`src/rtl/group_spike_encoder.sv`:
```
// Group spike encoder: folds PDE-phase spike events into per-group codes and double-buffers them
// for the consumer. Optional macro SPIKE_CNT_EN adds registered popcounts of the published maps.
module group_spike_encoder #(
    parameter int N_NUM = 32,
    parameter int G_NUM = 4,
    parameter int N_SZ  = 5,
    parameter int G_SZ  = 2
) (
    input  logic             clk,
    input  logic             rst,
    input  logic [2:0]       state,
    input  logic             spike_valid,
    input  logic             spike_src,
    input  logic [N_SZ-1:0]  spike_idx,
    input  logic             gs_ready,
    output logic [G_NUM-1:0] GS_code_0,
    output logic [G_NUM-1:0] GS_code_1,
    output logic [N_NUM-1:0] spike_map_0,
    output logic [N_NUM-1:0] spike_map_1,
    output logic             shift_en,
    output logic             busy,
    output logic [7:0]       drop_cnt,
    output logic [N_SZ:0]    spike_cnt_0,
    output logic [N_SZ:0]    spike_cnt_1,
    output logic [1:0]       dbg_state
);

    localparam logic [2:0] PDE   = 3'b100;
    localparam int         GRP_W = N_NUM >> G_SZ;

    typedef enum logic [1:0] {
        IDLE    = 2'd0,
        COLLECT = 2'd1,
        PUBLISH = 2'd2
    } fsm_t;

    fsm_t             state_q, state_d;
    logic [N_NUM-1:0] pend_0, pend_1;
    logic [G_NUM-1:0] code_d0, code_d1;
    logic             consumed;
    logic             in_pde, accept, publish, drop;

    // Handshake: spike_valid has no back-pressure, so an event is either accepted in COLLECT
    // or dropped and counted. shift_en marks new codes; gs_ready (pulse or level) releases them.
    assign in_pde = (state == PDE);

    for (genvar g = 0; g < G_NUM; g++) begin : g_code
        assign code_d0[g] = |pend_0[g*GRP_W +: GRP_W];
        assign code_d1[g] = |pend_1[g*GRP_W +: GRP_W];
    end

    always_comb begin
        state_d = state_q;
        accept  = 1'b0;
        publish = 1'b0;
        unique case (state_q)
            IDLE: begin
                if (in_pde) state_d = COLLECT;
            end
            COLLECT: begin
                if (in_pde) accept  = spike_valid;
                else        state_d = PUBLISH;
            end
            PUBLISH: begin
                if (consumed) begin
                    publish = 1'b1;
                    state_d = IDLE;
                end
            end
            default: state_d = IDLE;
        endcase
    end

    assign drop = spike_valid & ~accept;

    always_ff @(posedge clk) begin
        if (!rst) begin
            state_q     <= IDLE;
            consumed    <= 1'b1;
            pend_0      <= '0;
            pend_1      <= '0;
            GS_code_0   <= '0;
            GS_code_1   <= '0;
            spike_map_0 <= '0;
            spike_map_1 <= '0;
            shift_en    <= 1'b0;
            drop_cnt    <= '0;
        end else begin
            state_q  <= state_d;
            shift_en <= publish;
            if (drop && drop_cnt != 8'hff) drop_cnt <= drop_cnt + 8'd1;
            if (publish) begin
                GS_code_0   <= code_d0;
                GS_code_1   <= code_d1;
                spike_map_0 <= pend_0;
                spike_map_1 <= pend_1;
                pend_0      <= '0;
                pend_1      <= '0;
                // Empty codes are never acknowledged, so they must not block the next round.
                consumed    <= (code_d0 == '0) && (code_d1 == '0);
            end else begin
                if (accept && !spike_src) pend_0[spike_idx] <= 1'b1;
                if (accept &&  spike_src) pend_1[spike_idx] <= 1'b1;
                if (gs_ready) consumed <= 1'b1;
            end
        end
    end

`ifdef SPIKE_CNT_EN
    function automatic logic [N_SZ:0] popcount(input logic [N_NUM-1:0] m);
        logic [N_SZ:0] sum;
        sum = '0;
        for (int i = 0; i < N_NUM; i++) sum = sum + {{N_SZ{1'b0}}, m[i]};
        return sum;
    endfunction

    always_ff @(posedge clk) begin
        if (!rst) begin
            spike_cnt_0 <= '0;
            spike_cnt_1 <= '0;
        end else if (publish) begin
            spike_cnt_0 <= popcount(pend_0);
            spike_cnt_1 <= popcount(pend_1);
        end
    end
`else
    assign spike_cnt_0 = '0;
    assign spike_cnt_1 = '0;
`endif

    assign busy      = (state_q != IDLE);
    assign dbg_state = state_q;

endmodule

```
`config.mk`:
```
export PLATFORM = ihp-sg13g2
export DESIGN_NAME = group_spike_encoder
export DESIGN_NICKNAME = d
export VERILOG_FILES = /design/src/rtl/group_spike_encoder.sv
export SDC_FILE = /design/constraint.sdc
export NUM_CORES = 1
export LEC_CHECK = 0
export BUFFER_PORTS_ARGS = -buffer_cell sg13g2_buf_2
export CORE_MARGIN = 20
export CORE_UTILIZATION = 50
export DETAILED_ROUTE_END_ITERATION = 12
export GPL_ROUTABILITY_DRIVEN = 0
export PLACE_DENSITY_LB_ADDON = 0.15
export SLEW_MARGIN = 30
export SYNTH_ARGS = -nofsm -noshare
export SYNTH_HDL_FRONTEND = slang
export SYNTH_SLANG_ARGS = --single-unit
```
`constraint.sdc`:
```
create_clock -name clk -period 1.1 [get_ports clk]
set_input_delay 0.22 -clock clk [delete_from_list [all_inputs] [get_ports clk]]
set_output_delay 0.22 -clock clk [all_outputs]
set_load 0.05 [all_outputs]
```
-- Word-level counts from Yosys, hierarchy flattened
Cells that the tools add are included.
- register bits after elaboration: 148
- input port bits: 13
- output and inout port bits: 96
- word-level logic and storage cells: 58
- add/subtract/negate cells: 1
- magnitude comparators: 2
- eq/ne operators: 7
- muxes and demuxes: 12
- bitwise operators: 5
- reduce and logical (&&, ||, !) cells: 21
- operator list (cell ; count):
    bitwise OR 32 bit ; 2
    OR reduction 8 bit ; 8
    adder 8 x 1 -> 8 bit (second input constant) ; 1
    zero test 4 bit ; 2
    != test 8 bit (second input constant) ; 1
    two-way mux 1 bit ; 7
    less-than comparator 5 x 6 -> 1 bit (second input constant) ; 1
    two-way mux 2 bit ; 3
    != test 2 bit (second input constant) ; 3
    one-hot mux 2 bit (3 select lines) ; 1
    demux 1 bit (select 5 bit) ; 1
    >= comparator 5 x 1 -> 1 bit (second input constant) ; 1
    logical AND 1 bit ; 5
    nonzero test 2 bit ; 2
    equality test 3 bit (second input constant) ; 1
    AND reduction 3 bit ; 1
    equality test 2 x 1 -> 1 bit (second input constant) ; 1
    equality test 2 bit (second input constant) ; 1
    zero test 2 bit ; 1
    inverter 1 bit ; 2
    OR reduction 2 bit ; 1
    bitwise AND 1 bit ; 1
    zero test 1 bit ; 1

-- Depth between registers and ports, before layout
Gate-level depths: netlist of run 1.
- depth after elaboration: 6
- mapped depth: 7
- gate-level depth less buffers: 5

-- Worst setup path before layout of run 1
No wires, ideal clock.
- path kind: flip-flop to flip-flop
- from: reg state_q[0], in the netlist dbg_state[0]
- to: reg pend_0[0]
- library setup time: 0.122 ns
- arrival time: 1.040 ns
- required time: 0.978 ns
- path slack: -0.062 ns
- cell stages (with the launch flop): 7
- path buffers: 1
- clock period less this slack: 1.162 ns
- cells stage by stage: dfrbpq_1 nand3b_1 or4_1 buf_4 nor3_2 a21oi_1 nor2_2
- word-level cells in the longest chain between the ends: 3
- RTL lines (what ; RTL line ; source):
    start: declaration ; 37 ; fsm_t state_q, state_d;
    start signal: assignment ; 89 ; state_q <= state_d;
    equality test 2 bit or equality test 2 x 1 -> 1 bit (tied branches) ; 56 ; unique case (state_q)
    two-way mux 1 bit ; 56 ;
    OR reduction 2 bit (no line) or logical AND 1 bit (tied branches) ; - ;
    end signal: assignment ; 80 ; pend_0 <= '0;
    end signal: assignment ; 97 ; pend_0 <= '0;
    end signal: indexed assignment ; 102 ; if (accept && !spike_src) pend_0[spike_idx] <= 1'b1;
    end: declaration ; 38 ; logic [N_NUM-1:0] pend_0, pend_1;
Several ways; a longest one is shown, not always the timed one.
A chain may end at the register's enable or synchronous reset.

-- Worst setup path after layout of run 1
- from: reg state_q[1], in the netlist dbg_state[1]
- to: reg pend_0[25]
Same word-level chain as after synthesis.

==> flow_summary.toml, run 1 <==
[route]
dr_wl_metal4_um = 677
ant_nets = 0
drt-total-wl_um = 23900
post_drt_wl_per_cell_um = 25.0
drt-metal2-wl_um = 13600
vias = 5134
drtIter0Drc = 256
dr.pass1.iters = 5
drc_errors = 0
dr_wl_metal3_um = 9630
vias_per_cell = 5.38

[pwr]
p_comb_share_pct = 2.4
p_seq_share_pct = 52.6
p_per_area_nw_per_um2 = 868
power_switching_mw = 2.16
cellInternalPower_mw = 11.7
swShare_pct = 15.6
p_leak_nw = 454
p_clk_share_pct = 45.0
finalPower_mw = 13.9
ir_drop_v = 0.00745

[finish]
fillCellCount = 876
fin_util_pct = 75.6
finalInstanceArea_um2 = 16000
seqCellArea_um2 = 7260
layout-drive-gt1-share_pct = 30.9
finalNetCount = 957
diodes = 0
multiInputGateArea_um2 = 3290
area_growth_pct = 46.2

[global_route]
metal3_usage_pct = 12.7
antenna_found_initial = 0
grt.total_usage_pct = 8.77
grt_max_degree = 17
overflow = 0
busiest_layer = "Metal2"
grt_pass1_wl_um = 35700
use_metal4_pct = 0
grt_pass1_vias = 5188
use_metal2_pct = 23.6

[floorplanning]
dieHeight_um = 188
ioPinCount = 109
rows = 38
n_tap_cell = 0
dieArea_um2 = 35300
coreArea_um2 = 21200
start_util_pct = 51.7
die_x_um = 188

[run_status]
status = "finished, violations left"
violations = "max-fanout violations, negative setup slack"

[synthesis]
synth_comb_area_leader = "compound AO/OA/AOI/OAI gates"
synth_cell_types = 30
synthTopCellsByArea = "dfrbpq_1, a22oi_1, a21oi_1"
syn_area_um2 = 10900
synth_warnings = 1
avgSynthCellArea_um2 = 19.1
ys.flop_type = "dfrbpq_1"
synthXorXnorAreaFrac_pct = 0.133
yosysMostFrequentCell = "dfrbpq_1"
synth_compound_area_share_pct = 13.2
synth_largest_area_cell = "dfrbpq_1"
synth-simple-area-share_pct = 12.6
synthDominantCellAreaShare_pct = 66.3
synthTopCellsByCount = "dfrbpq_1, inv_1, a22oi_1"
syn_inst = 574
ys_seq_elements = 148
seq_area_frac_synth_pct = 66.3
synthMuxAreaShare_pct = 0.166

[place]
place_ws_ns = -0.0896
dp_hpwl_um = 17000
io_buffers = 96
dpl_cell_area_um2 = 13400

[critical_path]
slowest_delay_ns = 0.25
timing.rr.end = "pend_0[25]"
arrival_ns = 1.37
end_kind = "register"
startpoint_type = "register"
crit_required_ns = 1.34
worstPathMaxFanout = 8
r2r-start = "dbg_state[1]"
r2r_cells = 6
critPathLaunch = "dbg_state[1]"
reg2reg_setup_slack_ns = -0.03
crit_path_cell_trace = "nand3b_1 -> or4_1 -> nor3_2 -> buf_8 -> a21oi_2 -> nor2_1"
worstSetupPathType = "reg2reg"
cpMaxStageDelayCell = "or4_1"

[clock_network]
ctsLongestPathBuffers = 3
clock-root-buffer = "buf_8"
cts.sinks = 148
clk_latency_ns = 0.37
cts_tree = "built"
htreeDepth = 5
cts.clk_slew.worst_paths_ns = 0.03
cts_made_buffers = 49

[timing]
setup_violations = 28
setup_slack_ns = -0.0333
fin_crit_sh_pct = 103
rsz0062_at_grt = "true"
slew_headroom_pct = 81.9
fin_setup_tns_ns = -0.371
worst-slew-pin-transition_ns = 0.453
final_hold_viol_count = 0
drv_fanout = 1
finalMaxSlewViolations = 0
fin_skew_ns = 0.00701
period_needed_ns = 1.13
clock.fmax_mhz = 882

[min_path]
hp-start = "rst"
hold_class = "in2reg"
holdPathEnd = "drop_cnt[3]"
worstHoldPathCells = 2

[job]
maxCapViolCount = 0
==> through the flow <==
stage          hold WS [ns]  instances
2_1_floorplan         0.272        732
3_3_place_gp          0.255        869
3_5_place_dp          0.264        869
4_1_cts              0.0303        936
5_1_grt              0.0255        954
6_report             0.0519        954
==> timing repair <==
action                     CTS  global route
hold buffers                 0             0
pin swaps                    6            58
setup endpoints to repair   66           134
setup buffers                6            18
gates resized for setup     15           109
==> how the worst max path moves through the flow <==
stage	endpoint	slack (ns)
final	pend_0[25]	-0.03
after global routing	pend_1[15]	-0.1
after CTS	pend_0[29]	-0.03
after detailed placement	pend_1[16]	-0.09
after global placement	pend_1[7]	-0.06
after floorplan	pend_0[0]	0.03
==> sequential cells by signal (all words and copies together), names as in the netlist <==
signal	count
pend_0	32
pend_1	32
spike_map_0	32
spike_map_1	32
drop_cnt	8
GS_code_0	4
GS_code_1	4
dbg_state	2
consumed	1
shift_en	1
==> worst max-delay path, delay by kind of cell (launching register included) <==
family / cells / cell delay (ns)
flip-flops: 1 / 0.19
AND/OR/NAND/NOR: 4 / 0.61
buffers and inverters: 1 / 0.14
AO/OA/AOI/OAI: 1 / 0.06
==> power by group through the flow <==
stage | combinational (mW) | clock, mW | sequential (mW)
6_report | 0.335 | 6.24 | 7.30
5_1_grt | 0.370 | 6.52 | 7.30
3_3_place_gp | 0.274 | 0 | 7.36
4_1_cts | 0.286 | 6.26 | 7.30
2_1_floorplan | 0.195 | 0 | 7.37
3_5_place_dp | 0.279 | 0 | 7.36
==> placed cells by master (no fill, tap or decap), types with 3 or more instances in the layout <==
cell / n
tiehi: 148
and3_1: 8
inv_1: 91
nor2_2: 37
a21oi_1: 25
nor3_1: 8
tielo: 12
nor4_1: 13
nor2_1: 37
and2_1: 5
nand2b_1: 4
nand2_1: 13
buf_2: 113
nand3_1: 4
buf_1: 63
nor4_2: 5
dfrbpq_1: 142
nor3_2: 5
a22oi_1: 73
and4_1: 3
buf_16: 22
dfrbpq_2: 6
buf_8: 52
a21oi_2: 46
buf_4: 5
==> final cells by class <==
cell class	count	share of cell area, %
sequential	148	45.4
multi-input combinational	299	20.5
timing repair buffer	206	14.2
clock buffer	49	9.40
tie	160	7.26
inverter	80	2.76
clock inverter	12	0.408
==> metal layers <==
| metal | vias up | share of wire [%] |
|---|---|---|
| Metal2 | 2361 | 57 |
| Metal1 | 2665 | - |
| Metal3 | 108 | 40 |
| Metal4 | 0 | 2.8 |
| Metal5 | - | 0 |
==> cells by family after synthesis <==
group	after synthesis
DFF	148
xor gates and xnor gates	1
other	2
muxes	1
buffers and inverters	125
and+or+nand+nor	152
AOI/OAI and AO/OA	145
Power figures use the tool's default switching activity.
==> run 2, diff against run 1 <==
- CORE_UTILIZATION: 50 -> 51
- CTS_BUF_LIST: not set -> sg13g2_buf_8
- SETUP_SLACK_MARGIN: not set -> 0.05
==> run 2 against run 1 <==
Net effect: cell area rose by 2.0%; non-clock buffer count rose by 1; routed wire length up 0.56%; the flow still finishes with violations (max-fanout violations, negative setup slack); cell count increased by 0.10%; worst setup slack gained 0.029 ns; worst hold slack improved by 0.079 ns; clock-buffer cell count unchanged; highest routed layer is now Metal5; largest power group unchanged; die area shrank 1.5%; critical path depth rose by 3.
==> flow_summary.toml, run 2 (synthesized netlist as in run 1, its figures left out) <==
[run_status]
status = "finished, violations left"
violations = "max-fanout violations, negative setup slack"

[floorplanning]
ioPinCount = 109
dieArea_um2 = 34800
die_x_um = 186
dieHeight_um = 186
start_util_pct = 52.2
rows = 38
n_tap_cell = 0
coreArea_um2 = 21000

[pwr]
cellInternalPower_mw = 10.7
power_switching_mw = 1.99
ir_drop_v = 0.0195
p_leak_nw = 441
swShare_pct = 15.6
p_clk_share_pct = 39.2
p_comb_share_pct = 3.4
p_per_area_nw_per_um2 = 780
p_seq_share_pct = 57.4

[min_path]
hold_class = "in2reg"
hp-start = "rst"

[route]
dr_wl_metal3_um = 9400
post_drt_wl_per_cell_um = 25.1
vias = 5102
vias_per_cell = 5.34
dr_wl_metal4_um = 783
dr.pass1.iters = 4
ant_nets = 0
drt-metal2-wl_um = 13800
drc_errors = 0
drtIter0Drc = 315
drt-total-wl_um = 24000

[timing]
fin_crit_sh_pct = 100
final_hold_viol_count = 0
rsz0062_at_grt = "true"
period_needed_ns = 1.10
setup_slack_ns = -0.00381
worst-slew-pin-transition_ns = 0.437
slew_headroom_pct = 82.6
clock.fmax_mhz = 906
setup_violations = 2
fin_setup_tns_ns = -0.00761
finalMaxSlewViolations = 0
drv_fanout = 1
fin_skew_ns = 0.00470

[critical_path]
endpoint = "spike_map_1[30]"
timing.rr.end = "spike_map_1[30]"
slowest_delay_ns = 0.19
crit_path_frequent_cell = "buf_8"
arrival_ns = 1.28
crit_buf_inv = 6
crit_path_cell_trace = "buf_1 -> nor2b_2 -> buf_2 -> a21oi_2 -> buf_8 -> buf_16 -> buf_8 -> a22oi_1 -> inv_1"
worstPathMaxFanout = 8
r2r_cells = 9
cpMaxStageDelayCell = "dfrbpq_2"
reg2reg_setup_slack_ns = -0.004
crit_required_ns = 1.28
cp.depth = 9
startpoint_type = "register"
critPathLaunch = "dbg_state[1]"
end_kind = "register"
r2r-start = "dbg_state[1]"
worstSetupPathType = "reg2reg"
critPathTopFamily = "buffers and inverters"

[clock_network]
cts.clk_slew.worst_paths_ns = 0.03
cts_tree = "built"
clk_latency_ns = 0.30
clock-root-buffer = "buf_8"
ctsLongestPathBuffers = 3
cts.sinks = 148
cts_hold_buffers = 0
cts_made_buffers = 49
htreeDepth = 5

[global_route]
grt_pass1_wl_um = 34100
grt_pass1_vias = 5078
overflow = 0
antenna_found_initial = 0
grt_max_degree = 17
grt.total_usage_pct = 8.61

[finish]
diodes = 0
area_growth_pct = 49.1
fillCellCount = 799
layout-drive-gt1-share_pct = 34.7
mostFrequentLayoutCell = "tiehi"
finalNetCount = 958
fin_util_pct = 77.9
final_cell_mix = "tiehi, dfrbpq_1, buf_2"

[place]
io_buffers = 96
dp_hpwl_um = 16600

[job]
maxCapViolCount = 0
-- run 2: worst min path at each step --
stage	to	slack (ns)	cells past startpoint
after floorplan	pend_0[11]	0.27	2
after global placement	dbg_state[0]	0.27	1
after detailed placement	dbg_state[0]	0.27	1
after CTS	drop_cnt[4]	0.11	2
after global routing	drop_cnt[3]	0.11	2
final	drop_cnt[4]	0.13	2
-- run 2: what timing repair did --
item / in CTS / in global routing
endpoints found under the setup margin: 102 / 137
gates cloned: 0 / 0
setup buffers: 12 / 19
gates resized for setup: 11 / 186
pin swaps: 8 / 103
-- run 2: worst reg2reg max path: cells and delay by family, from the launching register on --
| kind | cells | stage delay [ns] |
|---|---|---|
| flip-flops | 1 | 0.19 |
| AND/OR/NAND/NOR | 1 | 0.11 |
| AO/OA/AOI/OAI | 2 | 0.19 |
| buffers and inverters | 6 | 0.50 |
-- run 2: stage by stage --
step                      hold WS, ns  worst slack, ns  instance area (µm²)  power [mW]  std cells
after floorplan                 0.272           0.0275                12100        7.57        732
after global placement          0.266          -0.0529                13400        7.65        864
after detailed placement        0.271           -0.108                13400        7.65        865
after CTS                       0.108          0.00764                14800        12.6        938
after global routing            0.110          -0.0855                16300        13.1        955
final                           0.131         -0.00381                16300        12.7        955
-- run 2: layer usage --
| layer | part of all wire [%] | vias up | track usage [%] |
|---|---|---|---|
| Metal1 | - | 2670 | - |
| Metal2 | 57 | 2324 | 23.1 |
| Metal4 | 3.3 | 5 | 0 |
| Metal5 | 0.17 | - | 0 |
| Metal3 | 39 | 103 | 12.6 |
-- run 2: power groups by stage --
stage | Sequential, mW | Clock, mW | Combinational [mW]
final | 7.30 | 5.00 | 0.429
after floorplan | 7.37 | 0 | 0.195
after detailed placement | 7.36 | 0 | 0.287
after global routing | 7.30 | 5.29 | 0.461
after global placement | 7.36 | 0 | 0.284
after CTS | 7.30 | 5.01 | 0.291
-- run 2: area by class of cell --
class	instances	area, µm²	area share, %
Timing Repair Buffer	207	2810	17.2
Tie cell	160	1160	7.12
Clock inverter	12	65.3	0.400
Sequential cell	148	7260	44.5
Multi-Input combinational cell	299	3420	21.0
Inverter	80	437	2.68
Clock buffer	49	1160	7.08
==> run 3, diff against run 2 <==
- CORE_MARGIN: 20 -> not set
==> run 3 against run 2 <==
Net effect: the flow still finishes with violations (max-fanout violations, negative setup slack); cell count is 0.21% lower; maximum frequency is 2.4% lower; core utilization is 3.6 points lower; power is 0.74% lower; via count is 2.5% lower; clock skew is 0.0049 ns higher; clock-buffer cell count stayed put; critical path type unchanged; largest power group unchanged.
==> flow_summary.toml, run 3 (synthesized netlist as in run 1, its figures left out) <==
[finish]
layout-drive-gt1-share_pct = 33.4
finalInstanceArea_um2 = 15600
finalNetCount = 956
final_cell_mix = "tiehi, dfrbpq_1, buf_2"
area_growth_pct = 42.3
fillCellCount = 881
mostFrequentLayoutCell = "tiehi"
diodes = 0

[clock_network]
cts_made_buffers = 49
cts.sinks = 148
cts_hold_buffers = 0
cts_tree = "built"
clk_latency_ns = 0.31
cts.clk_slew.worst_paths_ns = 0.03
clock-root-buffer = "buf_8"
htreeDepth = 5
ctsLongestPathBuffers = 3

[run_status]
status = "finished, violations left"
violations = "max-fanout violations, negative setup slack"

[critical_path]
startpoint_type = "register"
end_kind = "register"
crit_required_ns = 1.28
arrival_ns = 1.31
slowest_delay_ns = 0.28
critPathTopFamily = "simple AND/OR/NAND/NOR gates"
crit_buf_inv = 1
worstPathMaxFanout = 8
cpMaxStageDelayCell = "or4_1"
worstSetupPathType = "reg2reg"
reg2reg_setup_slack_ns = -0.03
crit_path_cell_trace = "nand3b_1 -> or4_1 -> nor3_2 -> buf_8 -> a21oi_1 -> nor2_1"

[timing]
clock.fmax_mhz = 884
fin_skew_ns = 0.00961
setup_slack_ns = -0.0308
worst-slew-pin-transition_ns = 0.449
slew_headroom_pct = 82.1
rsz0062_at_grt = "true"
period_needed_ns = 1.13
final_hold_viol_count = 0
drv_fanout = 1
fin_crit_sh_pct = 103
setup_violations = 12
finalMaxSlewViolations = 0

[route]
drc_errors = 0
dr.pass1.iters = 4
vias_per_cell = 5.22
drtIter0Drc = 314
drt-total-wl_um = 22700
routed.top_layer = "Metal4"
dr_wl_metal3_um = 9140
post_drt_wl_per_cell_um = 23.8
dr_wl_metal4_um = 336
vias = 4976
drt-metal2-wl_um = 13200
ant_nets = 0

[global_route]
overflow = 0
grt_pass1_vias = 5216
grt.total_usage_pct = 9.29
grt_pass1_wl_um = 35400
grt_max_degree = 17
antenna_found_initial = 0

[pwr]
p_per_area_nw_per_um2 = 811
p_leak_nw = 457
ir_drop_v = 0.0111

[floorplanning]
ioPinCount = 109
coreArea_um2 = 21000
dieArea_um2 = 32900
dieHeight_um = 181
rows = 38
start_util_pct = 52.2
n_tap_cell = 0
die_x_um = 181

[place]
dp_hpwl_um = 16300
place_ws_ns = -0.0985
dpl_cell_area_um2 = 13400
io_buffers = 96

[job]
maxCapViolCount = 0

[min_path]
hold_class = "in2reg"
## run 3: changes by cell type in the layout (fill, tap and decap cells not counted), sizes merged
cell / delta
buf: -2
## run 3: per-layer routing
metal / vias to the layer above / track usage (%)
Metal5: - / 0
Metal4: 0 / 0.0273
Metal3: 86 / 13.4
Metal2: 2229 / 25.1
Metal1: 2661 / -
## run 3: worst paths after layout
| path | cells past startpoint | from | endpoint |
|---|---|---|---|
| hold reg to reg | 2 | pend_1[25] | pend_1[25] |
| setup reg to reg | 6 | dbg_state[1] | pend_0[29] |
| hold / removal | 2 | rst | drop_cnt[4] |
| setup / recovery | 6 | dbg_state[1] | pend_0[29] |
## run 3: cell type report
| cell class | count | area, µm² | area share [%] |
|---|---|---|---|
| Tie cell | 160 | 1160 | 7.46 |
| Clock buffer | 49 | 1160 | 7.42 |
| Inverter | 80 | 441 | 2.83 |
| Timing Repair Buffer | 205 | 2020 | 12.9 |
| Multi-Input combinational cell | 299 | 3470 | 22.3 |
| Clock inverter | 12 | 65.3 | 0.420 |
| Sequential cell | 148 | 7260 | 46.7 |
## run 3: stage by stage
step	TNS (ns)	cells	hold WS, ns	power [mW]	utilization (%)
after floorplan	0	732	0.272	7.57	-
after global placement	-1.95	869	0.283	7.64	64.2
after detailed placement	-3.42	869	0.292	7.64	64.2
after CTS	-0.118	944	0.104	12.6	72.2
after global routing	-2.79	953	0.0983	12.9	74.3
final	-0.0979	953	0.122	12.6	74.3
## run 3: report_power, final
group | internal (mW) | switching [mW] | total (mW)
Sequential | 7.30 | 0.00599 | 7.30
Combinational | 0.0715 | 0.255 | 0.326
Clock | 3.29 | 1.72 | 5.00
## run 3: repair_timing
item                       in CTS  in global routing
setup endpoints to repair     127                137
setup buffers                  14                 10
pin swaps                      39                 46
gates resized for setup        56                 75
